$ cat src/rtl/puf_challenge_sequencer_pkg.sv
// Shared types and default widths for the PUF challenge sequencer.
// State encoding is common to the top and any debug tooling.
package puf_challenge_sequencer_pkg;

    localparam int DEF_CHALLENGE_WIDTH  = 64;
    localparam int DEF_PDL_CONFIG_WIDTH = 64;
    localparam int DEF_RESPONSE_WIDTH   = 6;
    localparam int DEF_EVAL_COUNT_WIDTH = 8;

    typedef enum logic [2:0] {
        IDLE   = 3'd0,
        PRST   = 3'd1,
        FIRE   = 3'd2,
        SAMPLE = 3'd3,
        DONE   = 3'd4
    } seq_state_t;

endpackage

$ cat src/rtl/puf_challenge_sequencer_if.sv
// Host-side command and result handshakes of the sequencer.
// master = host handler, slave = sequencer.
interface puf_challenge_sequencer_if #(
    parameter int CHALLENGE_WIDTH  = 64,
    parameter int PDL_CONFIG_WIDTH = 64,
    parameter int RESPONSE_WIDTH   = 6,
    parameter int EVAL_COUNT_WIDTH = 8
);
    logic                        cmd_valid;
    logic                        cmd_ready;
    logic [CHALLENGE_WIDTH-1:0]  cmd_challenge;
    logic [PDL_CONFIG_WIDTH-1:0] cmd_pdl_config;
    logic [EVAL_COUNT_WIDTH-1:0] cmd_evals;
    logic                        rsp_valid;
    logic                        rsp_ready;
    logic [EVAL_COUNT_WIDTH-1:0] rsp_ones;
    logic                        rsp_majority;
    logic [RESPONSE_WIDTH-1:0]   rsp_raw_last;

    modport master (
        output cmd_valid, cmd_challenge, cmd_pdl_config, cmd_evals,
        input  cmd_ready,
        input  rsp_valid, rsp_ones, rsp_majority, rsp_raw_last,
        output rsp_ready
    );

    modport slave (
        input  cmd_valid, cmd_challenge, cmd_pdl_config, cmd_evals,
        output cmd_ready,
        output rsp_valid, rsp_ones, rsp_majority, rsp_raw_last,
        input  rsp_ready
    );
endinterface

$ cat src/rtl/puf_challenge_sequencer_response_sync.sv
// Two-flop synchronizer bringing the asynchronous arbiter
// outputs (raw and xor) into the sequencer clock domain.
module puf_response_sync #(
    parameter int WIDTH = 7
) (
    input  logic             clk,
    input  logic             reset,
    input  logic [WIDTH-1:0] i_async,
    output logic [WIDTH-1:0] o_sync
);

    logic [WIDTH-1:0] r_meta;
    logic [WIDTH-1:0] r_sync;

    always_ff @(posedge clk or posedge reset) begin
        if (reset) begin
            r_meta <= '0;
            r_sync <= '0;
        end else begin
            r_meta <= i_async;
            r_sync <= r_meta;
        end
    end

    assign o_sync = r_sync;

endmodule

$ cat src/rtl/puf_challenge_sequencer.sv
// Sequences reset/trigger/sample rounds into the PUF datapath and
// returns the xor ones-count and majority bit to the host.
module puf_challenge_sequencer
    import puf_challenge_sequencer_pkg::*;
#(
    parameter int CHALLENGE_WIDTH  = DEF_CHALLENGE_WIDTH,
    parameter int PDL_CONFIG_WIDTH = DEF_PDL_CONFIG_WIDTH,
    parameter int RESPONSE_WIDTH   = DEF_RESPONSE_WIDTH,
    parameter int RESET_CYCLES     = 4,
    parameter int SETTLE_CYCLES    = 15,
    parameter int EVAL_COUNT_WIDTH = DEF_EVAL_COUNT_WIDTH
) (
    input  logic                        clk,
    input  logic                        reset,
    puf_challenge_sequencer_if.slave    bus,
    output logic [CHALLENGE_WIDTH-1:0]  puf_challenge,
    output logic [PDL_CONFIG_WIDTH-1:0] puf_pdl_config,
    output logic                        puf_reset,
    output logic                        puf_trigger,
    input  logic [RESPONSE_WIDTH-1:0]   puf_raw_response,
    input  logic                        puf_xor_response,
    output logic                        busy
);

    localparam int CW = $clog2(RESET_CYCLES + SETTLE_CYCLES + 1);
    localparam int EW = EVAL_COUNT_WIDTH;

    seq_state_t                  r_state;
    logic [CW-1:0]               r_cnt;
    logic [EW-1:0]               r_evals_total;
    logic [EW-1:0]               r_evals_left;
    logic [EW-1:0]               r_ones;
    logic                        r_majority;
    logic [RESPONSE_WIDTH-1:0]   r_raw_last;
    logic                        r_rsp_valid;
    logic                        r_puf_reset;
    logic                        r_puf_trigger;
    logic [CHALLENGE_WIDTH-1:0]  r_challenge;
    logic [PDL_CONFIG_WIDTH-1:0] r_pdl_config;

    logic [RESPONSE_WIDTH:0]     w_sync;
    logic                        w_xor_s;
    logic [RESPONSE_WIDTH-1:0]   w_raw_s;
    logic [EW-1:0]               w_ones_next;
    logic [EW:0]                 w_twice_ones;
    logic [EW:0]                 w_total_ext;
    logic                        w_majority;

    puf_response_sync #(
        .WIDTH (RESPONSE_WIDTH + 1)
    ) u_sync (
        .clk     (clk),
        .reset   (reset),
        .i_async ({puf_xor_response, puf_raw_response}),
        .o_sync  (w_sync)
    );

    assign w_xor_s      = w_sync[RESPONSE_WIDTH];
    assign w_raw_s      = w_sync[RESPONSE_WIDTH-1:0];
    assign w_ones_next  = r_ones + EW'(w_xor_s);
    // one extra bit so 2*ones cannot wrap
    assign w_twice_ones = {w_ones_next, 1'b0};
    assign w_total_ext  = {1'b0, r_evals_total};
    assign w_majority   = (w_twice_ones > w_total_ext);

    always_ff @(posedge clk or posedge reset) begin
        if (reset) begin
            r_state       <= IDLE;
            r_cnt         <= '0;
            r_evals_total <= '0;
            r_evals_left  <= '0;
            r_ones        <= '0;
            r_majority    <= 1'b0;
            r_raw_last    <= '0;
            r_rsp_valid   <= 1'b0;
            r_puf_reset   <= 1'b1;
            r_puf_trigger <= 1'b0;
            r_challenge   <= '0;
            r_pdl_config  <= '0;
        end else begin
            unique case (r_state)
                IDLE: begin
                    if (bus.cmd_valid) begin
                        r_challenge  <= bus.cmd_challenge;
                        r_pdl_config <= bus.cmd_pdl_config;
                        if (bus.cmd_evals == '0) begin
                            r_evals_total <= EW'(1);
                            r_evals_left  <= EW'(1);
                        end else begin
                            r_evals_total <= bus.cmd_evals;
                            r_evals_left  <= bus.cmd_evals;
                        end
                        r_ones  <= '0;
                        r_cnt   <= '0;
                        r_state <= PRST;
                    end
                end
                PRST: begin
                    if (r_cnt == CW'(RESET_CYCLES - 1)) begin
                        r_cnt         <= '0;
                        r_puf_reset   <= 1'b0;
                        r_puf_trigger <= 1'b1;
                        r_state       <= FIRE;
                    end else begin
                        r_cnt <= r_cnt + CW'(1);
                    end
                end
                FIRE: begin
                    if (r_cnt == CW'(SETTLE_CYCLES - 1)) begin
                        r_cnt   <= '0;
                        r_state <= SAMPLE;
                    end else begin
                        r_cnt <= r_cnt + CW'(1);
                    end
                end
                SAMPLE: begin
                    r_ones        <= w_ones_next;
                    r_raw_last    <= w_raw_s;
                    r_puf_trigger <= 1'b0;
                    r_puf_reset   <= 1'b1;
                    if (r_evals_left == EW'(1)) begin
                        r_majority  <= w_majority;
                        r_rsp_valid <= 1'b1;
                        r_state     <= DONE;
                    end else begin
                        r_evals_left <= r_evals_left - EW'(1);
                        r_state      <= PRST;
                    end
                end
                DONE: begin
                    if (bus.rsp_ready) begin
                        r_rsp_valid <= 1'b0;
                        r_state     <= IDLE;
                    end
                end
                default: r_state <= IDLE;
            endcase
        end
    end

    assign bus.cmd_ready    = (r_state == IDLE);
    assign busy             = (r_state != IDLE);
    assign bus.rsp_valid    = r_rsp_valid;
    assign bus.rsp_ones     = r_ones;
    assign bus.rsp_majority = r_majority;
    assign bus.rsp_raw_last = r_raw_last;
    assign puf_challenge    = r_challenge;
    assign puf_pdl_config   = r_pdl_config;
    assign puf_reset        = r_puf_reset;
    assign puf_trigger      = r_puf_trigger;

endmodule

$ cat src/flat_wrapper.sv
// flat-port wrapper written by rule: the top's interface ports become plain ports
module puf_challenge_sequencer_flat import puf_challenge_sequencer_pkg::*;
#(
    parameter int CHALLENGE_WIDTH  = DEF_CHALLENGE_WIDTH,
    parameter int PDL_CONFIG_WIDTH = DEF_PDL_CONFIG_WIDTH,
    parameter int RESPONSE_WIDTH   = DEF_RESPONSE_WIDTH,
    parameter int RESET_CYCLES     = 4,
    parameter int SETTLE_CYCLES    = 15,
    parameter int EVAL_COUNT_WIDTH = DEF_EVAL_COUNT_WIDTH
)
  (clk, reset, puf_challenge, puf_pdl_config, puf_reset, puf_trigger, puf_raw_response, puf_xor_response, busy, bus_cmd_valid, bus_cmd_challenge, bus_cmd_pdl_config, bus_cmd_evals, bus_cmd_ready, bus_rsp_valid, bus_rsp_ones, bus_rsp_majority, bus_rsp_raw_last, bus_rsp_ready);
  puf_challenge_sequencer_if #(.CHALLENGE_WIDTH(CHALLENGE_WIDTH), .PDL_CONFIG_WIDTH(PDL_CONFIG_WIDTH), .RESPONSE_WIDTH(RESPONSE_WIDTH), .EVAL_COUNT_WIDTH(EVAL_COUNT_WIDTH)) bus_i ();
  input  logic clk;
  input  logic reset;
  output logic [CHALLENGE_WIDTH-1:0] puf_challenge;
  output logic [PDL_CONFIG_WIDTH-1:0] puf_pdl_config;
  output logic puf_reset;
  output logic puf_trigger;
  input  logic [RESPONSE_WIDTH-1:0] puf_raw_response;
  input  logic puf_xor_response;
  output logic busy;
  input wire logic [$bits(bus_i.cmd_valid)-1:0] bus_cmd_valid;
  input wire logic [$bits(bus_i.cmd_challenge)-1:0] bus_cmd_challenge;
  input wire logic [$bits(bus_i.cmd_pdl_config)-1:0] bus_cmd_pdl_config;
  input wire logic [$bits(bus_i.cmd_evals)-1:0] bus_cmd_evals;
  output wire logic [$bits(bus_i.cmd_ready)-1:0] bus_cmd_ready;
  output wire logic [$bits(bus_i.rsp_valid)-1:0] bus_rsp_valid;
  output wire logic [$bits(bus_i.rsp_ones)-1:0] bus_rsp_ones;
  output wire logic [$bits(bus_i.rsp_majority)-1:0] bus_rsp_majority;
  output wire logic [$bits(bus_i.rsp_raw_last)-1:0] bus_rsp_raw_last;
  input wire logic [$bits(bus_i.rsp_ready)-1:0] bus_rsp_ready;
  assign bus_i.cmd_valid = bus_cmd_valid;
  assign bus_i.cmd_challenge = bus_cmd_challenge;
  assign bus_i.cmd_pdl_config = bus_cmd_pdl_config;
  assign bus_i.cmd_evals = bus_cmd_evals;
  assign bus_cmd_ready = bus_i.cmd_ready;
  assign bus_rsp_valid = bus_i.rsp_valid;
  assign bus_rsp_ones = bus_i.rsp_ones;
  assign bus_rsp_majority = bus_i.rsp_majority;
  assign bus_rsp_raw_last = bus_i.rsp_raw_last;
  assign bus_i.rsp_ready = bus_rsp_ready;
  puf_challenge_sequencer #(.CHALLENGE_WIDTH(CHALLENGE_WIDTH), .PDL_CONFIG_WIDTH(PDL_CONFIG_WIDTH), .RESPONSE_WIDTH(RESPONSE_WIDTH), .RESET_CYCLES(RESET_CYCLES), .SETTLE_CYCLES(SETTLE_CYCLES), .EVAL_COUNT_WIDTH(EVAL_COUNT_WIDTH)) u_core (.clk(clk), .reset(reset), .bus(bus_i), .puf_challenge(puf_challenge), .puf_pdl_config(puf_pdl_config), .puf_reset(puf_reset), .puf_trigger(puf_trigger), .puf_raw_response(puf_raw_response), .puf_xor_response(puf_xor_response), .busy(busy));
endmodule
$ cat config.mk
export PLATFORM = ihp-sg13g2
export DESIGN_NAME = puf_challenge_sequencer_flat
export DESIGN_NICKNAME = d
export VERILOG_FILES = /design/src/rtl/puf_challenge_sequencer_pkg.sv /design/src/rtl/puf_challenge_sequencer_if.sv /design/src/rtl/puf_challenge_sequencer_response_sync.sv /design/src/rtl/puf_challenge_sequencer.sv /design/src/flat_wrapper.sv
export SDC_FILE = /design/constraint.sdc
export NUM_CORES = 1
export LEC_CHECK = 0
export ABC_AREA = 1
export BUFFER_PORTS_ARGS = -buffer_cell sg13g2_buf_2
export CORE_MARGIN = 20
export CORE_UTILIZATION = 44
export CTS_BUF_LIST = sg13g2_buf_16
export CTS_CLUSTER_SIZE = 6
export DETAILED_ROUTE_END_ITERATION = 7
export PLACE_DENSITY = 0.74
export SKIP_CTS_REPAIR_TIMING = 1
export SLEW_MARGIN = 20
export SYNTH_ARGS = -nofsm -noshare
export SYNTH_HDL_FRONTEND = slang
export SYNTH_HIERARCHICAL = 1
export SYNTH_SLANG_ARGS = --single-unit
$ cat constraint.sdc
create_clock -name clk -period 3.3 [get_ports clk]
set_input_delay 0.495 -clock clk [delete_from_list [all_inputs] [get_ports clk]]
set_output_delay 0.495 -clock clk [all_outputs]
set_load 0.02 [all_outputs]
==> metrics.md, run 1 <==
| Metric | Value |
|---|---|
| Status | finished, violations left |
| Failing checks | max-fanout violations |
| Crit path max-delay family | buffers and inverters |
| Pin count of the biggest net entering global routing | 17 |
| Metal3 WL | 13700 um |
| Crit path capture type | flip-flop |
| Pre-Repair DR Iteration Count | 4 |
| Max-Cap Viols | 0 |
| Die area | 46000 um2 |
| Pwr per Cell Area | 554 nW/um2 |
| Clock-pin transition on the worst setup and hold timing paths | 0.02 ns |
| Worst path cell trace | nor2_2, inv_2, nor2_2, inv_2, nor2_2, buf_1, buf_2, buf_1, buf_1, mux2_1 |
| Worst path bufs/invs | 6 |
| Top FF cell, synth | dfrbpq_1 |
| Cell taking the most area after synthesis | dfrbpq_1 |
| WS Path Type | reg -> reg |
| Tot GR Track Use | 0.0879 |
| CTS tree | built |
| Worst EP arrival | roughly 2.0 ns |
| Startpoint Class | flip-flop |
| CTS buffer count | between 40 and 50 |
| CP required | ~3.5 ns |
| TNS Setup | 0 ns |
| FMAX | roughly 550 MHz |
| Aggregate routed wire length | a little over 30000 um |
| Core ar. | a little under 30000 um2 |
| Slowest CP cell | buf_1 |
| Vias in the first global route | between 5000 and 6000 |
| Metal4 wire length | about 170 um |
| Hold Vio Cnt, Final | 0 |
| Slew HR | 0.898 |
| Post-Syn Area per Cell | roughly 25 um2 |
| Port Buf Inserts | 294 |
| Max VDD drop | 5.65 mV |
| Seq/Total Area, Yosys | 0.669 |
| Initial antenna violation count | 0 |
| Max-fanout violation count | 1 |
| Share of layout cells above drive strength 1 | 0.397 |
| Die Ht | 215 um |
| DR vias/cell | around 5.6 |
| Layout area overhead | 38.2% |
| Share of the synthesized area in the top cell type | 0.669 |
| Hold Crit Class | reg -> reg |
| DP HPWL | 24300 um |
| Routed len/inst | approximately 32 um |
| Crit path max fanout | 8 |
| Leak | between 800 and 900 nW |
| Final period utilization | 0.556 |
| Worst slew pin tran | around 0.26 ns |
| NumNets Final | around 1100 |
| Die X | between 200 and 250 um |
| Core Rows | 45 |
| Metal2 WL | about 17000 um |
| GP Congestion | 0.554 |
| Top sig layer | Metal4 |
| Max H-tree Level | 5 |
| Cell Area, Synth | ~13000 um2 |
| Yosys warning count | 5 |
| Ports | around 300 |
| RSZ-0062 raised after global routing | no |
| Mapped Cells | approximately 550 |
| First-pass GRT wire length | roughly 45000 um |
| Fin. max-slew vios | 0 |
| Max Clock Skew | roughly 0.0035 ns |
| TAP cells | 0 |
| CP max stage delay | around 0.23 ns |
| Grt ovf | 0 |
| Min Tclk post-route | 1.83 ns |
| Sink Count | 183 |
| Power Total | roughly 10 mW |
| Total number of vias | between 5000 and 6000 |
| Cell variety after synth | 32 |
| Final setup vio count | 0 |
| Drt initial violations | approximately 190 |
| ANT cells | 0 |
| Top cells by area, synth | dfrbpq_1 67%, mux2_1 18%, nand2_1 2.3% |
| Post-route DRC | 0 |
| Deepest clock path buffer count | 3 |
| Synth Register Bits | between 150 and 200 |
| Clk Latency, worst-skew pair | around 0.28 ns |
| Syn nets | 692 |
| CTS Root Cell | buf_16 |
| Initial Utilization | 0.452 |
| Post-route ant nets | 0 |
Yosys cell counts, drive strengths merged (3+ instances only):
cell    number
a21o         3
a21oi       15
a22oi        4
buf         19
dfrbpq     183
inv         37
mux2       134
nand2       49
nand2b       4
nand3       10
nand4        3
nor2        34
nor2b        8
nor3         5
nor4         3
o21ai       23
or2          3
area by class of cell:
| cell class | instances | area, um2 |
|---|---|---|
| fill | 1390 | 11100 |
| sequential | 183 | 8960 |
| multi-input combinational | 306 | 3980 |
| timing repair buffer | 353 | 3100 |
| clock buffer | 49 | 2220 |
| inverter | 37 | 218 |
| clock inverter | 9 | 49.0 |
per-stage QoR:
stage          utilization  setup WS [ns]  hold WS, ns  cells  area (um2)
2_1_floorplan            -           1.13        0.184    545       13400
3_3_place_gp         0.549           1.33        0.184    879       16300
3_5_place_dp         0.549           1.29        0.184    879       16300
4_1_cts              0.626           1.45        0.190    937       18500
5_1_grt              0.626           1.33        0.191    937       18500
6_report             0.626           1.47        0.190    937       18500
flip-flops by register name, summed over array words and instances, names as in the netlist, 3 cells and up:
register,flops
u_core/r_cnt,5
u_core/puf_pdl_config,64
u_core/r_state,3
u_core/u_sync/o_sync,7
u_core/bus.rsp_raw_last,6
u_core/u_sync/r_meta,7
u_core/bus.rsp_ones,8
u_core/puf_challenge,64
u_core/r_evals_total,7
u_core/r_evals_left,8
kinds of logic after synthesis:
group,synth area share
simple gates,0.0800
flops,0.669
xor+xnor,0.00325
mux,0.181
compound gates,0.0326
buf+inv,0.0344
worst reg2reg max path, delay by kind of cell, from the launching register on:
family	cells	stage delay, ns
buffers and inverters	6	0.95
flip-flops	1	0.19
multiplexers	1	0.20
AND/OR/NAND/NOR	3	0.37
worst paths after layout:
path / from / end / slack (ns) / cells past startpoint
max in group asynchronous: reset / u_core/puf_challenge[1] / 1.89 / 6
setup / recovery: u_core/r_state[2] / u_core/puf_pdl_config[19] / 1.47 / 10
setup reg to reg: u_core/r_state[2] / u_core/puf_pdl_config[19] / 1.47 / 10
hold reg to reg: u_core/u_sync/r_meta[5] / u_core/u_sync/o_sync[5] / 0.19 / 0
min in group asynchronous: reset / u_core/u_sync/r_meta[0] / 0.47 / 2
hold / removal: u_core/u_sync/r_meta[5] / u_core/u_sync/o_sync[5] / 0.19 / 0
power by group:
part / switching (mW) / internal (mW)
registers: 0.346 / 4.35
logic: 1.37 / 1.22
clock network: 0.819 / 2.16
total: 2.53 / 7.73
cell usage in the layout, fill, tap and decap left out:
master	instances
buf_2	297
dfrbpq_1	183
mux2_1	134
buf_1	56
buf_16	49
nand2_1	43
inv_1	39
nor2_1	27
o21ai_1	23
a21oi_1	13
nand3_1	10
nor2_2	7
inv_2	6
nand2_2	6
nor2b_1	6
nand2b_1	4
a22oi_1	4
nor3_1	4
nand4_1	3
or2_1	3
a21o_1	3
nor2b_2	2
nor4_1	2
and3_1	2
xnor2_1	2
nand3b_1	2
a21oi_2	2
nor3_2	1
xor2_1	1
nor4_2	1
and2_1	1
inv_4	1
per-layer routing:
metal | vias to the layer above | global-route usage
Metal1 | 2774 | -
Metal2 | 2413 | 0.220
Metal3 | 35 | 0.140
Metal4 | 0 | 0
Metal5 | - | 0
Power figures use the tool's default switching activity.
==> run 2, diff against run 1 <==
--- a/config.mk
+++ b/config.mk
@@ -12,7 +12,7 @@
 export CTS_BUF_LIST = sg13g2_buf_16
 export CTS_CLUSTER_SIZE = 6
 export DETAILED_ROUTE_END_ITERATION = 7
-export PLACE_DENSITY = 0.74
+export PLACE_DENSITY = 0.71
 export SKIP_CTS_REPAIR_TIMING = 1
 export SLEW_MARGIN = 20
 export SYNTH_ARGS = -nofsm -noshare
==> constraint.sdc (replaced) <==
create_clock -name clk -period 1.8 [get_ports clk]
set_input_delay 0.27 -clock clk [delete_from_list [all_inputs] [get_ports clk]]
set_output_delay 0.27 -clock clk [all_outputs]
set_load 0.02 [all_outputs]
==> metrics.md, run 2 (synthesis gave the netlist of run 1 again) <==
| Metric | Value |
|---|---|
| WS Path Type | reg -> reg (unchanged) |
| Min Tclk post-route | 1.41 ns (was 1.83 ns) |
| Aggregate routed wire length | 29700 um (was 30400 um) |
| Metal3 WL | 13400 um (was 13700 um) |
| Leak | 867 nW (was 865 nW) |
| Max-Cap Viols | 0 (unchanged) |
| Most frequent cells in the layout | 301 x buf_2, 183 x dfrbpq_1, 134 x mux2_1 (was 297 x buf_2, 183 x dfrbpq_1, 134 x mux2_1) |
| Seq pwr share | 0.457 (was 0.458) |
| Final period utilization | 0.786 (was 0.556) |
| Deepest clock path buffer count | 3 (unchanged) |
| Metal2 WL | 16000 um (was 16600 um) |
| NetSw | 4.61 mW (was 2.53 mW) |
| Die area | 46000 um2 (unchanged) |
| Net Sw Frac | 0.245 (was 0.247) |
| CTS tree | built (unchanged) |
| HP Start | puf_raw_response[2] (was u_core/u_sync/r_meta[5]) |
| Post-route DRC | 0 (unchanged) |
| Clock-pin transition on the worst setup and hold timing paths | 0.02 ns (about the same) |
| Share of layout cells above drive strength 1 | 0.406 (was 0.397) |
| Startpoint Class | flip-flop (unchanged) |
| Pre-Repair DR Iteration Count | 4 (unchanged) |
| Max H-tree Level | 5 (unchanged) |
| TNS Setup | 0 ns (unchanged) |
| Worst slew pin tran | 0.250 ns (was 0.256 ns) |
| DP HPWL | 23800 um (was 24300 um) |
| Grt ovf | 0 (unchanged) |
| TAP cells | 0 (unchanged) |
| Total number of vias | 5238 (was 5222) |
| RSZ-0062 raised after global routing | no (unchanged) |
| GP Congestion | 0.567 (was 0.554) |
| Post-route ant nets | 0 (unchanged) |
| Core ar. | 29600 um2 (unchanged) |
| Clk Latency, worst-skew pair | 0.29 ns (was 0.28 ns) |
| Status | finished, violations left (unchanged) |
| Max-fanout violation count | 1 (unchanged) |
| NumNets Final | 1080 (was 1077) |
| Logic gate share of total power | 0.255 (was 0.252) |
| First-pass GRT wire length | 42500 um (was 44500 um) |
| Sink Count | 183 (unchanged) |
| Crit path capture type | flip-flop (unchanged) |
| Die X | 215 um (unchanged) |
| Vias in the first global route | 5618 (was 5765) |
| DR vias/cell | 5.57 (about the same) |
| Die Ht | 215 um (unchanged) |
| FMAX | 707 MHz (was 545 MHz) |
| Int Power | 14.2 mW (was 7.73 mW) |
| Core Rows | 45 (unchanged) |
| Fin. max-slew vios | 0 (unchanged) |
| Pin count of the biggest net entering global routing | 17 (unchanged) |
| Final instance area | 18700 um2 (was 18500 um2) |
| Clock power share | 0.288 (was 0.290) |
| Initial Utilization | 0.452 (unchanged) |
| Ports | 295 (unchanged) |
| Hold Vio Cnt, Final | 0 (unchanged) |
| Port Buf Inserts | 294 (unchanged) |
| Failing checks | max-fanout violations (unchanged) |
| Metal4 wire length | 364 um (was 170 um) |
| Hold Crit Class | in -> reg (was reg -> reg) |
| Crit path max fanout | 8 (unchanged) |
| CP required | 1.95 ns (was 3.47 ns) |
| Post-Route Utilization | 0.629 (was 0.626) |
| Pwr per Cell Area | 1010 nW/um2 (was 554 nW/um2) |
| Worst Setup SP | u_core/r_state[2] (unchanged) |
| CTS Root Cell | buf_16 (unchanged) |
| Total placed instance area | 16400 um2 (was 16300 um2) |
| Max Clock Skew | 0.0131 ns (was 0.00351 ns) |
| Tot GR Track Use | 0.0840 (was 0.0879) |
| Fin Hold WS | 0.0740 ns (was 0.190 ns) |
| CTS buffer count | 49 (unchanged) |
| Slew HR | 0.900 (was 0.898) |
| Worst r2r src | u_core/r_state[2] (unchanged) |
| Routed len/inst | 31.6 um (was 32.5 um) |
| ANT cells | 0 (unchanged) |
| Max VDD drop | 12.7 mV (was 5.65 mV) |
| Layout area overhead | 39.1% (was 38.2%) |
| Final setup vio count | 0 (unchanged) |
| Drt initial violations | 196 (was 192) |
| Commonest non-fill, non-tap cell in the layout | buf_2 (unchanged) |
| Initial antenna violation count | 0 (unchanged) |
| Worst EP arrival | 1.56 ns (was 2.00 ns) |
[run 2: cell types whose count changed in the layout (fill, tap and decap cells not counted)]
cell | previous run | this run
buf_1 | 56 | 49
buf_2 | 297 | 301
buf_8 | 0 | 4
buf_4 | 0 | 2
inv_2 | 6 | 5
inv_4 | 1 | 2
[run 2: worst paths after layout]
check                                          endpoint  slack, ns  depth (start not counted)
worst max-delay path            u_core/r_evals_total[1]       0.39                         10
worst min-delay path            u_core/u_sync/r_meta[2]       0.07                          1
max in group asynchronous          u_core/bus.rsp_valid       0.97                          5
min in group asynchronous        u_core/bus.rsp_ones[0]       0.21                          2
worst min register to register  u_core/u_sync/o_sync[5]       0.19                          0
worst max register to register  u_core/r_evals_total[1]       0.39                         10
[run 2: worst max-delay path: stages, from the launching register on]
cell and delay (ns):
dfrbpq_1 0.19, nor2_2 0.09, inv_2 0.05, nor2_2 0.07, inv_2 0.05, nor2_2 0.18
buf_8 0.14, buf_1 0.15, buf_1 0.19, nor2_1 0.07, a21oi_1 0.09
[run 2: area by class of cell]
cell class	count	area, um2
multi-input cells	306	3980
clock buffers	49	2220
flip-flops and latches	183	8960
fillers	1358	11000
inverters	37	221
repair buffers	356	3210
clock inverters	9	49.0
[run 2: power groups by stage]
| stage | clock (mW) | sequential, mW | combinational [mW] |
|---|---|---|---|
| 2_1_floorplan | 0 | 9.38 | 2.09 |
| 4_1_cts | 5.48 | 8.62 | 4.84 |
| 3_5_place_dp | 0 | 8.63 | 4.81 |
| 3_3_place_gp | 0 | 8.62 | 4.74 |
| 5_1_grt | 5.66 | 8.74 | 5.14 |
| 6_report | 5.43 | 8.60 | 4.80 |
[run 2: per-stage QoR]
step	cells	total power [mW]	setup WS (ns)
after floorplan	545	11.5	0.583
after global placement	882	13.4	0.424
after detailed placement	882	13.4	0.383
after CTS	940	18.9	0.360
after global routing	940	19.5	0.205
final	940	18.8	0.385
[run 2: routing by layer]
layer | global-route usage | share of wire | vias up
Metal3 | 0.135 | 0.45 | 49
Metal1 | - | - | 2795
Metal5 | 0 | 0 | -
Metal2 | 0.209 | 0.54 | 2394
Metal4 | 0 | 0.012 | 0
==> run 3, diff against run 2 <==
--- a/config.mk
+++ b/config.mk
@@ -12,7 +12,7 @@
 export CTS_BUF_LIST = sg13g2_buf_16
 export CTS_CLUSTER_SIZE = 6
 export DETAILED_ROUTE_END_ITERATION = 7
-export PLACE_DENSITY = 0.71
+export PLACE_DENSITY = 0.74
 export SKIP_CTS_REPAIR_TIMING = 1
 export SLEW_MARGIN = 20
 export SYNTH_ARGS = -nofsm -noshare
==> constraint.sdc (replaced) <==
create_clock -name clk -period 1.19 [get_ports clk]
set_input_delay 0.1785 -clock clk [delete_from_list [all_inputs] [get_ports clk]]
set_output_delay 0.1785 -clock clk [all_outputs]
set_load 0.02 [all_outputs]
==> metrics.md, run 3 (synthesis gave the netlist of run 1 again) <==
| Metric | Value |
|---|---|
| Core Rows | 45 (unchanged) |
| Most frequent cells in the layout | 314 x buf_2, 178 x dfrbpq_1, 134 x mux2_1 (was 301 x buf_2, 183 x dfrbpq_1, 134 x mux2_1) |
| Min Tclk post-route | 1.13 ns (was 1.41 ns) |
| Core ar. | 29600 um2 (unchanged) |
| Final cell count without fillers | 972 (was 940) |
| Clk Latency, worst-skew pair | 0.29 ns (about the same) |
| Crit path capture type | flip-flop (unchanged) |
| Fillers | 1336 (was 1358) |
| Max VDD drop | 41.5 mV (was 12.7 mV) |
| Deepest clock path buffer count | 3 (unchanged) |
| Routed len/inst | 31.4 um (was 31.6 um) |
| Max Clock Skew | 0.0147 ns (was 0.0131 ns) |
| Tot GR Track Use | 0.0863 (was 0.0840) |
| Post-route DRC | 0 (unchanged) |
| Commonest non-fill, non-tap cell in the layout | buf_2 (unchanged) |
| Startpoint Class | flip-flop (unchanged) |
| Initial antenna violation count | 0 (unchanged) |
| Max H-tree Level | 5 (unchanged) |
| Hold Vio Cnt, Final | 0 (unchanged) |
| Pin count of the biggest net entering global routing | 17 (unchanged) |
| Final period utilization | 0.951 (was 0.786) |
| Clock-pin transition on the worst setup and hold timing paths | 0.02 ns (about the same) |
| Initial Utilization | 0.452 (unchanged) |
| Pwr per Cell Area | 1500 nW/um2 (was 1010 nW/um2) |
| Aggregate routed wire length | 30500 um (was 29700 um) |
| Slew HR | 0.909 (was 0.900) |
| WS Path Type | reg -> reg (unchanged) |
| CP required | 1.35 ns (was 1.95 ns) |
| Worst EP arrival | 1.29 ns (was 1.56 ns) |
| Max-Cap Viols | 0 (unchanged) |
| Leak | 845 nW (was 867 nW) |
| Sink Count | 183 (unchanged) |
| Share of layout cells above drive strength 1 | 0.431 (was 0.406) |
| Drt initial violations | 233 (was 196) |
| Fin. max-slew vios | 0 (unchanged) |
| Grt ovf | 0 (unchanged) |
| Total placed instance area | 16600 um2 (was 16400 um2) |
| Layout area overhead | 42.8% (was 39.1%) |
| Ports | 295 (unchanged) |
| Post-route ant nets | 0 (unchanged) |
| RSZ-0062 raised after global routing | yes (was no) |
| Pre-Repair DR Iteration Count | 4 (unchanged) |
| Hold Crit Class | in -> reg (unchanged) |
| TAP cells | 0 (unchanged) |
| CTS Root Cell | buf_16 (unchanged) |
| Power Total | 28.8 mW (was 18.8 mW) |
| Final setup vio count | 0 (unchanged) |
| FMAX | 883 MHz (was 707 MHz) |
| NumNets Final | 1112 (was 1080) |
| Status | finished, violations left (unchanged) |
| Final instance area | 19200 um2 (was 18700 um2) |
| FF+latch area | 8970 um2 (was 8960 um2) |
| Vias in the first global route | 5598 (was 5618) |
| Crit path max fanout | 4 (was 8) |
| DP HPWL | 24000 um (was 23800 um) |
| Die Ht | 215 um (unchanged) |
| First-pass GRT wire length | 43300 um (was 42500 um) |
| Worst slew pin tran | 0.228 ns (was 0.250 ns) |
| Die area | 46000 um2 (unchanged) |
| DR vias/cell | 5.53 (was 5.57) |
| Failing checks | max-fanout violations (unchanged) |
| GP Congestion | 0.580 (was 0.567) |
| Port Buf Inserts | 294 (unchanged) |
| Placed cells | 889 (was 882) |
| Area of the multi-input gates | 4020 um2 (was 3980 um2) |
| Die X | 215 um (unchanged) |
| ANT cells | 0 (unchanged) |
| CTS tree | built (unchanged) |
| Max-fanout violation count | 1 (unchanged) |
| CTS buffer count | 49 (unchanged) |
| Total number of vias | 5376 (was 5238) |
[run 3: where the power goes]
part | total, mW | internal [mW] | switching, mW
Clock | 8.22 | 5.98 | 2.24
Sequential | 13.0 | 12.1 | 0.915
Combinational | 7.60 | 3.70 | 3.90
[run 3: path summary, 6_finish.rpt]
check	slack, ns	from	endpoint	cells after the start
min in group asynchronous	0.20	reset	u_core/u_sync/r_meta[0]	2
worst max-delay path	0.06	u_core/bus.rsp_ones[1]	u_core/bus.rsp_majority	8
worst max register to register	0.06	u_core/bus.rsp_ones[1]	u_core/bus.rsp_majority	8
worst min register to register	0.19	u_core/u_sync/r_meta[2]	u_core/u_sync/o_sync[2]	0
worst min-delay path	0.05	bus_rsp_ready	u_core/bus.rsp_valid	2
max in group asynchronous	0.59	reset	u_core/puf_challenge[11]	4
[run 3: final cells by class]
type                            count  share of cell area
Multi-Input combinational cell    306               0.210
Clock buffer                       49               0.116
Sequential cell                   183               0.469
Timing Repair Buffer              388               0.191
Inverter                           37              0.0116
Clock inverter                      9             0.00256
[run 3: layer usage]
| metal | routed length (um) | global-route usage |
|---|---|---|
| Metal5 | 0 | 0 |
| Metal4 | 349 | 0 |
| Metal3 | 13600 | 0.135 |
| Metal2 | 16600 | 0.219 |
[run 3: critical path, stage by stage, from the launching register on]
cell and delay (ns):
dfrbpq_1 0.20, inv_1 0.09, nor3_2 0.13, nand4_1 0.11, buf_2 0.11, nor2b_1 0.07
xnor2_1 0.11, nor2b_2 0.13, a21oi_2 0.05
[run 3: metrics by stage]
step	hold slack, ns	setup TNS (ns)	setup slack (ns)	utilization
floorplan	0.184	0	0.0473	-
global placement	0.184	0	0.0486	0.558
detailed placement	0.184	-0.00220	-0.00220	0.558
CTS	-0.0388	-0.0298	-0.0298	0.635
global route	0.0118	-0.0875	-0.0400	0.646
finish	0.0514	0	0.0580	0.646
